<file path="config.mk">
export PLATFORM = asap7
export DESIGN_NAME = poker_dealer
export DESIGN_NICKNAME = d
export VERILOG_FILES = /design/src/rtl/poker_pkg.sv /design/src/rtl/poker_deck.sv /design/src/rtl/poker_dealer.sv
export SDC_FILE = /design/constraint.sdc
export NUM_CORES = 1
export LEC_CHECK = 0
export ABC_AREA = 0
export BUFFER_PORTS_ARGS = -buffer_cell BUFx2_ASAP7_75t_R
export CORE_ASPECT_RATIO = 0.5
export CORE_MARGIN = 1
export CORE_UTILIZATION = 56
export CORNER = BC
export DETAILED_ROUTE_END_ITERATION = 6
export PLACE_DENSITY = 0.8
export SETUP_SLACK_MARGIN = 20.0
export SYNTH_ARGS = -nofsm -noshare
export SYNTH_HDL_FRONTEND = slang
export SYNTH_SLANG_ARGS = --single-unit
</file>
<file path="constraint.sdc">
# times in ps, capacitances in fF
create_clock -name clk -period 650 [get_ports clk]
set_input_delay 65 -clock clk [delete_from_list [all_inputs] [get_ports clk]]
set_output_delay 65 -clock clk [all_outputs]
set_load 10 [all_outputs]
</file>
<file path="src/rtl/poker_pkg.sv">
// Shared types for the poker table: command codes, card encoding, dealer FSM states.
// Latency: n/a (types and a combinational helper only).
// Backpressure: n/a.
package poker_pkg;

    localparam int DECK_SIZE = 52;

    typedef enum logic [2:0] {
        CMD_NOP      = 3'd0,
        CMD_CHECK    = 3'd1,
        CMD_CALL     = 3'd2,
        CMD_RAISE    = 3'd3,
        CMD_FOLD     = 3'd4,
        CMD_REQ_CARD = 3'd5,
        CMD_SHOW     = 3'd6,
        CMD_RSVD     = 3'd7
    } cmd_e;

    typedef enum logic [1:0] {
        SUIT_CLUBS    = 2'd0,
        SUIT_DIAMONDS = 2'd1,
        SUIT_HEARTS   = 2'd2,
        SUIT_SPADES   = 2'd3
    } suit_e;

    typedef struct packed {
        suit_e      suit;
        logic [3:0] rank;
    } card_t;

    typedef enum logic [2:0] {
        ST_IDLE      = 3'd0,
        ST_DEAL      = 3'd1,
        ST_WAIT_CMD  = 3'd2,
        ST_ACK_DLY   = 3'd3,
        ST_ACK       = 3'd4,
        ST_WAIT_DROP = 3'd5,
        ST_DONE      = 3'd6
    } state_e;

    // Deck index 0..51 -> {suit, rank}; suits are blocks of 13, ranks start at 2 (ace = 14).
    // Range compares instead of divide/modulo keep this a small mux.
    function automatic card_t idx_to_card(input logic [5:0] idx);
        card_t      c;
        logic [5:0] base;
        logic [5:0] r;
        if (idx < 6'd13) begin
            c.suit = SUIT_CLUBS;
            base   = 6'd0;
        end else if (idx < 6'd26) begin
            c.suit = SUIT_DIAMONDS;
            base   = 6'd13;
        end else if (idx < 6'd39) begin
            c.suit = SUIT_HEARTS;
            base   = 6'd26;
        end else begin
            c.suit = SUIT_SPADES;
            base   = 6'd39;
        end
        r      = idx - base + 6'd2;
        c.rank = r[3:0];
        return c;
    endfunction

endpackage

</file>
<file path="src/rtl/poker_deck.sv">
// Permuted deck: holds the current deck position and the number of cards dealt this hand.
// Latency: card/empty are combinational from state; load/advance take effect on the next cycle.
// Backpressure: none; advance is ignored once all 52 cards are dealt.
module poker_deck
    import poker_pkg::*;
#(
    parameter int STRIDE = 7
) (
    input  logic       clk,
    input  logic       rst,
    input  logic       load,
    input  logic [5:0] seed,
    input  logic       advance,
    output card_t      card,
    output logic       empty
);

    localparam logic [6:0] STEP      = 7'(STRIDE);
    localparam logic [6:0] SIZE_W7   = 7'(DECK_SIZE);
    localparam logic [5:0] SIZE_W6   = 6'(DECK_SIZE);

    logic [5:0] pos;
    logic [5:0] dealt;
    logic [6:0] pos_sum;
    logic [6:0] pos_wrap;
    logic [5:0] pos_next;
    logic [5:0] seed_red;

    // Modular step through the deck plus seed folding into 0..51.
    always_comb begin
        pos_sum  = {1'b0, pos} + STEP;
        pos_wrap = pos_sum - SIZE_W7;
        pos_next = (pos_sum >= SIZE_W7) ? pos_wrap[5:0] : pos_sum[5:0];
        seed_red = (seed >= SIZE_W6) ? (seed - SIZE_W6) : seed;
    end

    // Position/dealt counters; a new hand reloads the start position and empties the discard count.
    always_ff @(posedge clk) begin
        if (rst) begin
            pos   <= '0;
            dealt <= '0;
        end else if (load) begin
            pos   <= seed_red;
            dealt <= '0;
        end else if (advance && !empty) begin
            pos   <= pos_next;
            dealt <= dealt + 6'd1;
        end
    end

    assign card  = idx_to_card(pos);
    assign empty = (dealt == SIZE_W6);

endmodule

</file>
<file path="src/rtl/poker_dealer.sv">
// Table-side dealer: starts hands, deals hole cards, acknowledges player commands.
// Latency: tbl_game_start 1 cycle after host_start; cr_ack ACK_LATENCY cycles after command acceptance.
// Backpressure: one command in flight; player must drop cr_cmdvld after the ack before the next is taken.
module poker_dealer
    import poker_pkg::*;
#(
    parameter int ACK_LATENCY = 2,
    parameter int STRIDE      = 7,
    parameter int HOLE_CARDS  = 2,
    parameter int TIMEOUT     = 255
) (
    input  logic       clk,
    input  logic       rst,
    input  logic       host_start,
    input  logic [5:0] seed,
    output logic       tbl_game_start,
    input  logic       cr_cmdvld,
    input  logic [2:0] cr_cmd,
    output logic       cr_ack,
    output logic       card_vld,
    output logic [5:0] card,
    output logic [2:0] last_cmd,
    output logic       cmd_err,
    output logic       timeout,
    output logic       game_over
);

    // Terminal values of the per-state cycle counter. DLY_LAST is unused when ACK_LATENCY is 1
    // because acceptance then goes straight to ACK.
    localparam logic [9:0] DEAL_LAST = 10'(HOLE_CARDS - 1);
    localparam logic [9:0] DLY_LAST  = 10'(ACK_LATENCY - 2);
    localparam logic [9:0] TO_LAST   = 10'(TIMEOUT - 1);

    state_e     state;
    state_e     state_next;
    logic [9:0] cyc_in_state;
    cmd_e       cmd_q;
    cmd_e       last_cmd_q;
    logic       game_start_q;
    logic       timeout_q;
    logic       start_req;
    logic       idle_expired;
    card_t      deck_card;
    logic       deck_empty;

    assign start_req    = host_start && ((state == ST_IDLE) || (state == ST_DONE));
    assign idle_expired = (state == ST_WAIT_CMD) && !cr_cmdvld && (cyc_in_state == TO_LAST);

    poker_deck #(
        .STRIDE (STRIDE)
    ) u_deck (
        .clk     (clk),
        .rst     (rst),
        .load    (start_req),
        .seed    (seed),
        .advance (card_vld),
        .card    (deck_card),
        .empty   (deck_empty)
    );

    // State register.
    always_ff @(posedge clk) begin
        if (rst) state <= ST_IDLE;
        else     state <= state_next;
    end

    // Next-state logic.
    always_comb begin
        state_next = state;
        case (state)
            ST_IDLE, ST_DONE: if (host_start) state_next = ST_DEAL;
            ST_DEAL:          if (cyc_in_state == DEAL_LAST) state_next = ST_WAIT_CMD;
            ST_WAIT_CMD: begin
                if (cr_cmdvld)         state_next = (ACK_LATENCY == 1) ? ST_ACK : ST_ACK_DLY;
                else if (idle_expired) state_next = ST_DONE;
            end
            ST_ACK_DLY:       if (cyc_in_state == DLY_LAST) state_next = ST_ACK;
            ST_ACK:           state_next = (cmd_q == CMD_FOLD) ? ST_DONE : ST_WAIT_DROP;
            ST_WAIT_DROP:     if (!cr_cmdvld) state_next = ST_WAIT_CMD;
            default:          state_next = ST_IDLE;
        endcase
    end

    // Per-state cycle counter (doubles as deal count, ack delay and idle timer), command capture,
    // and the registered one-cycle start/timeout pulses.
    always_ff @(posedge clk) begin
        if (rst) begin
            cyc_in_state <= '0;
            cmd_q        <= CMD_NOP;
            last_cmd_q   <= CMD_NOP;
            game_start_q <= 1'b0;
            timeout_q    <= 1'b0;
        end else begin
            cyc_in_state <= (state_next != state) ? '0 : cyc_in_state + 10'd1;
            game_start_q <= start_req;
            timeout_q    <= idle_expired;
            if ((state == ST_WAIT_CMD) && cr_cmdvld) cmd_q <= cmd_e'(cr_cmd);
            if (state == ST_ACK)   last_cmd_q <= cmd_q;
            else if (idle_expired) last_cmd_q <= CMD_FOLD;
        end
    end

    // Outputs decoded from state; last_cmd shows the captured command already in the ack cycle.
    always_comb begin
        cr_ack    = 1'b0;
        card_vld  = 1'b0;
        cmd_err   = 1'b0;
        game_over = 1'b0;
        last_cmd  = last_cmd_q;
        case (state)
            ST_DEAL: card_vld = !deck_empty;
            ST_ACK: begin
                cr_ack   = 1'b1;
                last_cmd = cmd_q;
                if (cmd_q == CMD_REQ_CARD) begin
                    card_vld = !deck_empty;
                    cmd_err  = deck_empty;
                end else if (cmd_q == CMD_RSVD) begin
                    cmd_err  = 1'b1;
                end
            end
            ST_DONE: game_over = 1'b1;
            default: ;
        endcase
        card = card_vld ? deck_card : 6'd0;
    end

    assign tbl_game_start = game_start_q;
    assign timeout        = timeout_q;

endmodule

</file>
==> results.yml, run 1 <==
run_status:
  status: "finished clean"
routing:
  first_pass_iters: 4
  drt_iter0_markers: 91
  route.antenna.remaining_nets: 0
  post_drt_wl_per_cell_um: 1.64
  drt_wl_total_um: 534
  drc: 0
  num_vias: 2394
  vias_per_cell: 7.37
clock_network:
  cts_setup_buffers: 0
  cts_resized: 0
  postCtsHoldBufs: 0
  path_clk_slew_ps: 15
  cts_max_level: 2
  clock-sinks: 33
  clock_path_buffers: 2
  cts_buffers: 5
  clk_latency_ps: 41
  root_buffer: "BUFx4"
  cts_tree: "done"
cells_and_area:
  drive_gt1_share_pct: 36.9
  area_growth_pct: 6.36
  multiInputGateArea_um2: 20.2
  ff_latch_area_um2: 9.62
  final_cell_mix: "DFFHQNx1 (33), BUFx2 (28), AND3x1 (26)"
  final_nets: 301
  n_fill_cell: 308
  n_antenna_cell: 0
  final_common_cell: "DFFHQNx1"
timing:
  rsz0062_at_grt: "false"
  tns_ps: 0
  setup_viol: 0
  finalCritPeriodShare_pct: 65.1
  fin_crit_ps: 423
  worst_slew_pin_slew_ps: 81.7
  slew_violations: 0
  hold_viol_final: 0
  final.setup_skew_ps: 2.65
  holdWs_ps: 38.2
  slew_headroom_pct: 74.5
  max_freq_ghz: 2.36
yosys:
  syn_area_um2: 32.8
  postSynthAreaPerCell_um2: 0.121
  synth.area.top_cells: "DFFHQNx1 (29%), AND3x1 (6.9%), AND2x2 (4.8%)"
  yosys.cell_types.count: 39
  postSynthCellCount: 271
  synth_top_area_share_pct: 29.3
  synth_flop_cell: "DFFHQNx1"
  ys_seq_area_share_pct: 29.3
  syn_nets: 285
  async_flop_share_pct: 0
  synth_top_area_cell: "DFFHQNx1"
  synth_seq_cells: 33
  ys_warn_count: 1
setup_path:
  crit_path_end: "card[3]"
  reg2reg_from: "state[2]"
  reg2reg_slack_ps: 390
  cp.arrival_ps: 358
  cp_max_fo: 8
  cp_top_family: "compound AO/OA/AOI/OAI gates"
  critPathRequiredTime_ps: 585
  setup.worst_path.start: "u_deck.pos[4]"
  rr_worst_depth: 6
  endpoint_kind: "primary output"
  r2r-end: "cyc_in_state[9]"
  cp_common_cell: "XNOR2x2"
  path_class: "reg2out"
  worst_path_max_delay_cell: "DFFHQNx1"
  critPathMaxStageDelay_ps: 56
  cp_cell_sequence: "INVx1 -> OA22x2 -> OA21x2 -> OA222x2 -> XNOR2x2 -> FAx1 -> XNOR2x2 -> XNOR2x2 -> AND3x1 -> OA21x2 -> BUFx2"
  startpoint_type: "flop"
  critical_path_buf_inv_count: 2
  cp_num_cells: 11
floorplan:
  initial_core_util_pct: 59.5
  fp.coreArea_um2: 55.1
  rows: 19
  io_pins: 28
  dieArea_um2: 95.0
  die_w_um: 12.8
  fp.dieH_um: 7.41
power:
  pwr_density_cell_nw_per_um2: 6940
  ir_worst_vdd_v: 0.00333
  cellInternalPower_w: 0.000156
  comb_power_share_pct: 39.9
  seqPwrFrac_pct: 39.9
  power_switching_w: 0.0000863
  p_leak_nw: 22.9
  p_sw_share_pct: 35.6
  power.share.clock_pct: 20.2
flow_run:
  drv_cap: 0
grt:
  grt-ovfl-total: 0
  grt_max_degree: 19
  first_global_vias: 2170
  grt_pass1_wl_um: 927
  grtUsageTotal_pct: 7.06
min_path:
  hp-start: "rst"
  min_path_type: "in2reg"
place:
  port_buffers: 27
  dp_hpwl_um: 404
  place_congestion: 0.522
stage by stage:
step	instances	power, W	cell area, um2	utilization [%]	setup slack, ps
global route	325	0.000249	34.9	63.3	216
detailed placement	318	0.000196	34.2	62.0	272
CTS	325	0.000243	34.9	63.3	227
finish	325	0.000242	34.9	63.3	227
floorplan	271	0.000192	32.8	-	292
global placement	318	0.000194	34.2	62.0	278
registers in the layout, summed over array words and instances (netlist names):
name / count
state: 3
tbl_game_start: 1
timeout: 1
u_deck.pos: 6
cyc_in_state: 10
u_deck.dealt: 6
last_cmd_q: 3
cmd_q: 3
cell families after synthesis:
family	count (synthesis)	share of synthesized area, %
and+or+nand+nor	112	31.2
AOI/OAI and AO/OA	66	22.7
adders and majority gates	2	1.02
DFF	33	29.3
xor gates and xnor gates	14	6.85
buffers and inverters	44	8.94
area by class of cell:
class	instances	area share, %
Tap cell	38	3.18
Timing Repair Buffer	27	5.64
Clock buffer	7	2.01
Multi-Input combinational cell	194	58.0
Inverter	26	3.55
Sequential cell	33	27.6
synthesized netlist by cell type (10+ instances only):
| cell type | count |
|---|---|
| OAI21x1 | 12 |
| AOI21x1 | 10 |
| OA211x2 | 12 |
| BUFx2 | 12 |
| AND2x2 | 18 |
| INVx1 | 23 |
| AO21x1 | 14 |
| AND3x1 | 26 |
| DFFHQNx1 | 33 |
| NAND2x1 | 18 |
| OR3x1 | 16 |
| OA21x2 | 11 |
worst min path at each step:
stage / endpoint / slack, ps / cells after the start
detailed placement: last_cmd_q[0] / 45 / 2
global route: last_cmd_q[2] / 38 / 2
CTS: last_cmd_q[2] / 38 / 2
finish: last_cmd_q[2] / 38 / 2
global placement: last_cmd_q[0] / 45 / 2
floorplan: last_cmd_q[2] / 45 / 2
layer usage:
| metal | vias to the layer above | routed length (um) | share of wire [%] | global-route usage, % |
|---|---|---|---|---|
| M3 | 144 | 259 | 49 | 13.9 |
| M1 | 970 | - | - | - |
| M2 | 1256 | 211 | 40 | 16.3 |
| M7 | - | 0 | 0 | 0 |
| M5 | 0 | 19 | 3.6 | 1.92 |
| M6 | 0 | 0 | 0 | 0 |
| M4 | 24 | 44 | 8.2 | 2.31 |
power groups by stage:
stage	clock network (W)	logic (W)	registers [W]
global route	0.0000517	0.000101	0.0000971
finish	0.0000490	0.0000965	0.0000965
global placement	0	0.0000957	0.0000988
CTS	0.0000497	0.0000968	0.0000965
floorplan	0	0.000102	0.0000899
detailed placement	0	0.0000966	0.0000991
No activity file was read; power rests on OpenSTA's default activity.
==> inputs of run 2 (changes only) <==
ABC_AREA = 1   (was 0)
clock period = 430 ps   (was 650 ps; I/O delays follow)
==> run 2 against run 1 <==
Clock power grew 120%. Synthesized cell count increased by 22%. Critical endpoint unchanged. Largest cell class unchanged. Final cell count is 22% higher. Utilization decreased by 0.17 points. Synthesized area up 18%. Design area increased by 20%. Worst setup slack worse by 190 ps.
==> results.yml, run 2 <==
cells_and_area:
  area_growth_pct: 8.49
  n_fill_cell: 360
  top_register: "cyc_in_state"
  ff_latch_area_um2: 9.62
  final_common_cell: "NOR2x1"
  stdcell_area_um2: 41.9
  n_antenna_cell: 0
  final_cell_mix: "NOR2x1 (61), INVx1 (43), NAND2x1 (43)"
  drive_gt1_share_pct: 23.7
  final_nets: 369
  postLayoutCoreUtil_pct: 63.1
  top_regs: "cyc_in_state x10, u_deck.dealt x6, u_deck.pos x6"
  largest_reg_flops: 10
  multiInputGateArea_um2: 25.8
grt:
  grt_max_degree: 15
  use_m3_pct: 16.0
  grt-ovfl-total: 0
  grtUsageTotal_pct: 7.66
  grt_busiest_layer: "M2"
  grt_util_m2_pct: 16.2
  grt_pass1_wl_um: 1080
  first_global_vias: 2622
  m4_usage_pct: 2.25
timing:
  final.setup_skew_ps: 2.08
  setup_slack_ps: 40.7
  rsz0062_at_grt: "false"
  max_freq_ghz: 2.57
  finalCritPeriodShare_pct: 90.5
  hold_viol_final: 0
  fin_crit_ps: 389
  setup_viol: 0
  worst_slew_pin_slew_ps: 114
  tns_ps: 0
  holdWs_ps: 13.3
  slew_violations: 0
  slew_headroom_pct: 64.2
yosys:
  synth_top_area_share_pct: 24.9
  synth.area.top_cells: "DFFHQNx1 (25%), NOR2x1 (14%), NAND2x1 (9.7%)"
  synth_top_area_cell: "DFFHQNx1"
  syn_nets: 344
  ys_seq_area_share_pct: 24.9
  yosysMostFrequentCell: "NOR2x1"
  synthTopCellsByCount: "NOR2x1 (61), INVx1 (43), NAND2x1 (43), DFFHQNx1 (33), AOI21x1 (22)"
  postSynthCellCount: 330
  ys_warn_count: 1
  postSynthAreaPerCell_um2: 0.117
  async_flop_share_pct: 0
  syn_area_um2: 38.6
  synth_flop_cell: "DFFHQNx1"
  yosys.cell_types.count: 32
  synth_seq_cells: 33
routing:
  drt_iter0_markers: 32
  post_drt_wl_per_cell_um: 1.54
  drt_wl_total_um: 613
  num_vias: 2573
  route.antenna.remaining_nets: 0
  drc: 0
  vias_per_cell: 6.48
  first_pass_iters: 3
power:
  p_leak_nw: 25.9
  ir_worst_vdd_v: 0.00507
  pwr_density_cell_nw_per_um2: 11300
clock_network:
  clock_path_buffers: 2
  root_buffer: "BUFx4"
  cts_max_level: 2
  path_clk_slew_ps: 16
  clk_latency_ps: 42
  clock-sinks: 33
  cts_setup_buffers: 0
  cts_buffers: 5
  postCtsHoldBufs: 0
  cts_resized: 0
  cts_tree: "done"
setup_path:
  endpoint_kind: "primary output"
  critPathRequiredTime_ps: 387
  rr_worst_depth: 9
  path_class: "reg2out"
  startpoint_type: "flop"
  cp.arrival_ps: 346
  cp_max_fo: 6
floorplan:
  fp.coreArea_um2: 66.4
  fp.dieH_um: 7.87
  die_w_um: 13.7
  dieArea_um2: 108
  rows: 21
  io_pins: 28
  initial_core_util_pct: 58.2
flow_run:
  drv_cap: 0
min_path:
  min_path_cells: 2
  min_path_type: "in2reg"
run_status:
  status: "finished clean"
place:
  place_congestion: 0.526
  dp_slack_ps: 87.9
  port_buffers: 27
  dp_hpwl_um: 489
  dpl_cell_area_um2: 40.9
[run 2: cell count changes after synthesis, moves of 7 or more]
cell and delta:
INVx1 +20, NAND2x1 +25, NOR3x1 +14, NOR2x1 +53
AND2x2 -7, OA211x2 -10, AOI21x1 +12, BUFx2 -9
AND3x1 -16, OR3x1 -16, OAI21x1 +7
[run 2: cells by family after synthesis]
family,synth area share (%)
buf+inv,8.30
xor+xnor,5.40
compound gates,19.8
simple gates,41.1
fa+ha+maj,0.528
flops,24.9
[run 2: report_power, final]
part           total [W]  leakage [nW]  internal, W  switching (W)
registers       0.000146          5.41     0.000130      0.0000155
clock network   0.000106         0.924    0.0000643      0.0000418
logic           0.000223          19.6    0.0000816       0.000141
[run 2: per-stage QoR]
step / cells / total power (W)
2_1_floorplan: 330 / 0.000357
3_3_place_gp: 390 / 0.000371
3_5_place_dp: 390 / 0.000373
4_1_cts: 397 / 0.000477
5_1_grt: 397 / 0.000489
6_report: 397 / 0.000474
[run 2: final timing paths]
path | start | end | slack [ps]
worst max-delay path | u_deck.pos[3] | card[3] | 41
worst min-delay path | rst | u_deck.pos[1] | 13
worst max register to register | state[0] | cyc_in_state[6] | 159
worst min register to register | u_deck.dealt[1] | u_deck.dealt[1] | 40
[run 2: final cells by class]
class / instances / area share, %
tap: 42 / 2.92
timing repair buffer: 27 / 4.70
multi-input combinational: 240 / 61.6
inverter: 48 / 5.32
sequential: 33 / 23.0
clock buffer: 7 / 2.54
[run 2: layer usage]
layer  wire (um)  up-vias
M1             -     1090
M2           246     1353
M3           302      105
M4            38       25
M5            25        0
M6             0        0
M7             0        -
[run 2: critical path, cell delays in order, from the launching register on]
cell	delay (ps)
DFFHQNx1	57
NOR2x1	18
INVx1	12
OA21x2	21
INVx1	10
AND2x2	17
NOR2x1	12
NAND2x1	14
AND2x2	22
FAx1	17
XNOR2x2	28
XOR2x2	26
AND2x2	15
NOR2x1	7
BUFx2	25
==> inputs of run 3 (changes only) <==
MAX_ROUTING_LAYER = M5   (was not set)
==> run 3 against run 2 <==
Non-clock buffer count stayed put. Clock skew is 0.092 ps lower. Worst setup slack better by 0.95 ps. Power is 0.11% higher. Clock power hardly changed. Fmax is 0.24% higher. Final cell count stayed put. Critical path type unchanged.
==> results.yml, run 3 (synthesis gave the netlist of run 2 again) <==
routing:
  vias_per_cell: 6.49
  drc: 0
  first_pass_iters: 3
  drt_iter0_markers: 29
  post_drt_wl_per_cell_um: 1.53
  drt_wl_total_um: 607
  num_vias: 2575
  route.antenna.remaining_nets: 0
setup_path:
  path_class: "reg2out"
  startpoint_type: "flop"
  cp_max_fo: 6
  cp_cell_sequence: "NOR2x1 -> INVx1 -> OA21x2 -> INVx1 -> AND2x2 -> NOR2x1 -> NAND2x1 -> AND2x2 -> FAx1 -> XNOR2x2 -> XOR2x2 -> AND2x2 -> NOR2x1 -> BUFx2"
  critPathRequiredTime_ps: 387
  worst_path_max_delay_cell: "DFFHQNx1"
  critPathMaxStageDelay_ps: 57
  rr_worst_depth: 9
  cp.arrival_ps: 345
  endpoint_kind: "primary output"
cells_and_area:
  top_regs: "cyc_in_state x10, u_deck.dealt x6, u_deck.pos x6"
  final_nets: 369
  n_fill_cell: 356
  largest_reg_flops: 10
  drive_gt1_share_pct: 23.7
  final_common_cell: "NOR2x1"
  area_growth_pct: 8.49
  stdcell_area_um2: 41.9
  top_register: "cyc_in_state"
  n_antenna_cell: 0
  final_cell_mix: "NOR2x1 (61), INVx1 (43), NAND2x1 (43)"
power:
  p_leak_nw: 25.9
  pwr_density_cell_nw_per_um2: 11300
  ir_worst_vdd_v: 0.00399
floorplan:
  initial_core_util_pct: 58.2
  dieArea_um2: 108
  fp.dieH_um: 7.87
  die_w_um: 13.7
  rows: 21
  io_pins: 28
  fp.coreArea_um2: 66.4
clock_network:
  cts_resized: 0
  cts_buffers: 5
  cts_max_level: 2
  cts_tree: "done"
  postCtsHoldBufs: 0
  clock_path_buffers: 2
  clk_latency_ps: 42
  path_clk_slew_ps: 16
  root_buffer: "BUFx4"
  cts_setup_buffers: 0
  clock-sinks: 33
timing:
  slew_headroom_pct: 65.1
  slew_violations: 0
  setup_viol: 0
  worst_slew_pin_slew_ps: 112
  hold_viol_final: 0
  final.setup_skew_ps: 1.99
  finalCritPeriodShare_pct: 90.3
  rsz0062_at_grt: "false"
  holdWs_ps: 13.2
  tns_ps: 0
  fin_crit_ps: 388
  max_freq_ghz: 2.58
place:
  port_buffers: 27
  dp_hpwl_um: 490
  dpl_cell_area_um2: 40.9
  place_congestion: 0.575
min_path:
  min_path_type: "in2reg"
  min_path_cells: 2
grt:
  grtUsageTotal_pct: 9.93
  grt-ovfl-total: 0
  grt_max_degree: 15
  first_global_vias: 2613
  grt_pass1_wl_um: 1070
run_status:
  status: "finished clean"
flow_run:
  drv_cap: 0
run 3: cell counts in the layout (fill, tap and decap cells not counted):
Identical to the previous run, type by type.
run 3: metal layers:
metal	wire [um]	vias up	GRT usage, %
M1	-	1090	-
M2	249	1375	15.9
M3	293	86	16.0
M4	37	24	2.43
M5	26	0	2.78
M6	0	0	-
M7	0	-	-
run 3: final timing paths:
check / from / slack (ps) / to
min reg2reg: u_deck.dealt[1] / 40 / u_deck.dealt[1]
max reg2reg: state[0] / 160 / cyc_in_state[5]
max: u_deck.pos[3] / 42 / card[3]
min: rst / 13 / u_deck.pos[1]
run 3: area by class of cell:
class / count / area (um2) / share of cell area, %
inverters: 48 / 2.23 / 5.32
flip-flops and latches: 33 / 9.62 / 23.0
well taps: 42 / 1.22 / 2.92
multi-input cells: 240 / 25.8 / 61.6
repair buffers: 27 / 1.97 / 4.70
clock buffers: 7 / 1.06 / 2.54
run 3: critical path, delay by kind of cell (launching register included):
family	cells	cell delay, ps
simple gates	7	106
buf+inv	3	46
compound gates	1	21
fa+ha+maj	1	17
flops	1	57
xor+xnor	2	54
run 3: per-stage QoR:
step | utilization (%) | power (W) | setup slack (ps) | cells
after CTS | 63.1 | 0.000477 | 41.1 | 397
after floorplan | - | 0.000357 | 105 | 330
after global routing | 63.1 | 0.000490 | 30.0 | 397
after detailed placement | 61.5 | 0.000373 | 87.9 | 390
final | 63.1 | 0.000475 | 41.7 | 397
after global placement | 61.5 | 0.000371 | 91.9 | 390
run 3: where the power goes:
group | switching [W] | internal [W]
sequential | 0.0000156 | 0.000130
clock | 0.0000421 | 0.0000643
combinational | 0.000141 | 0.0000816
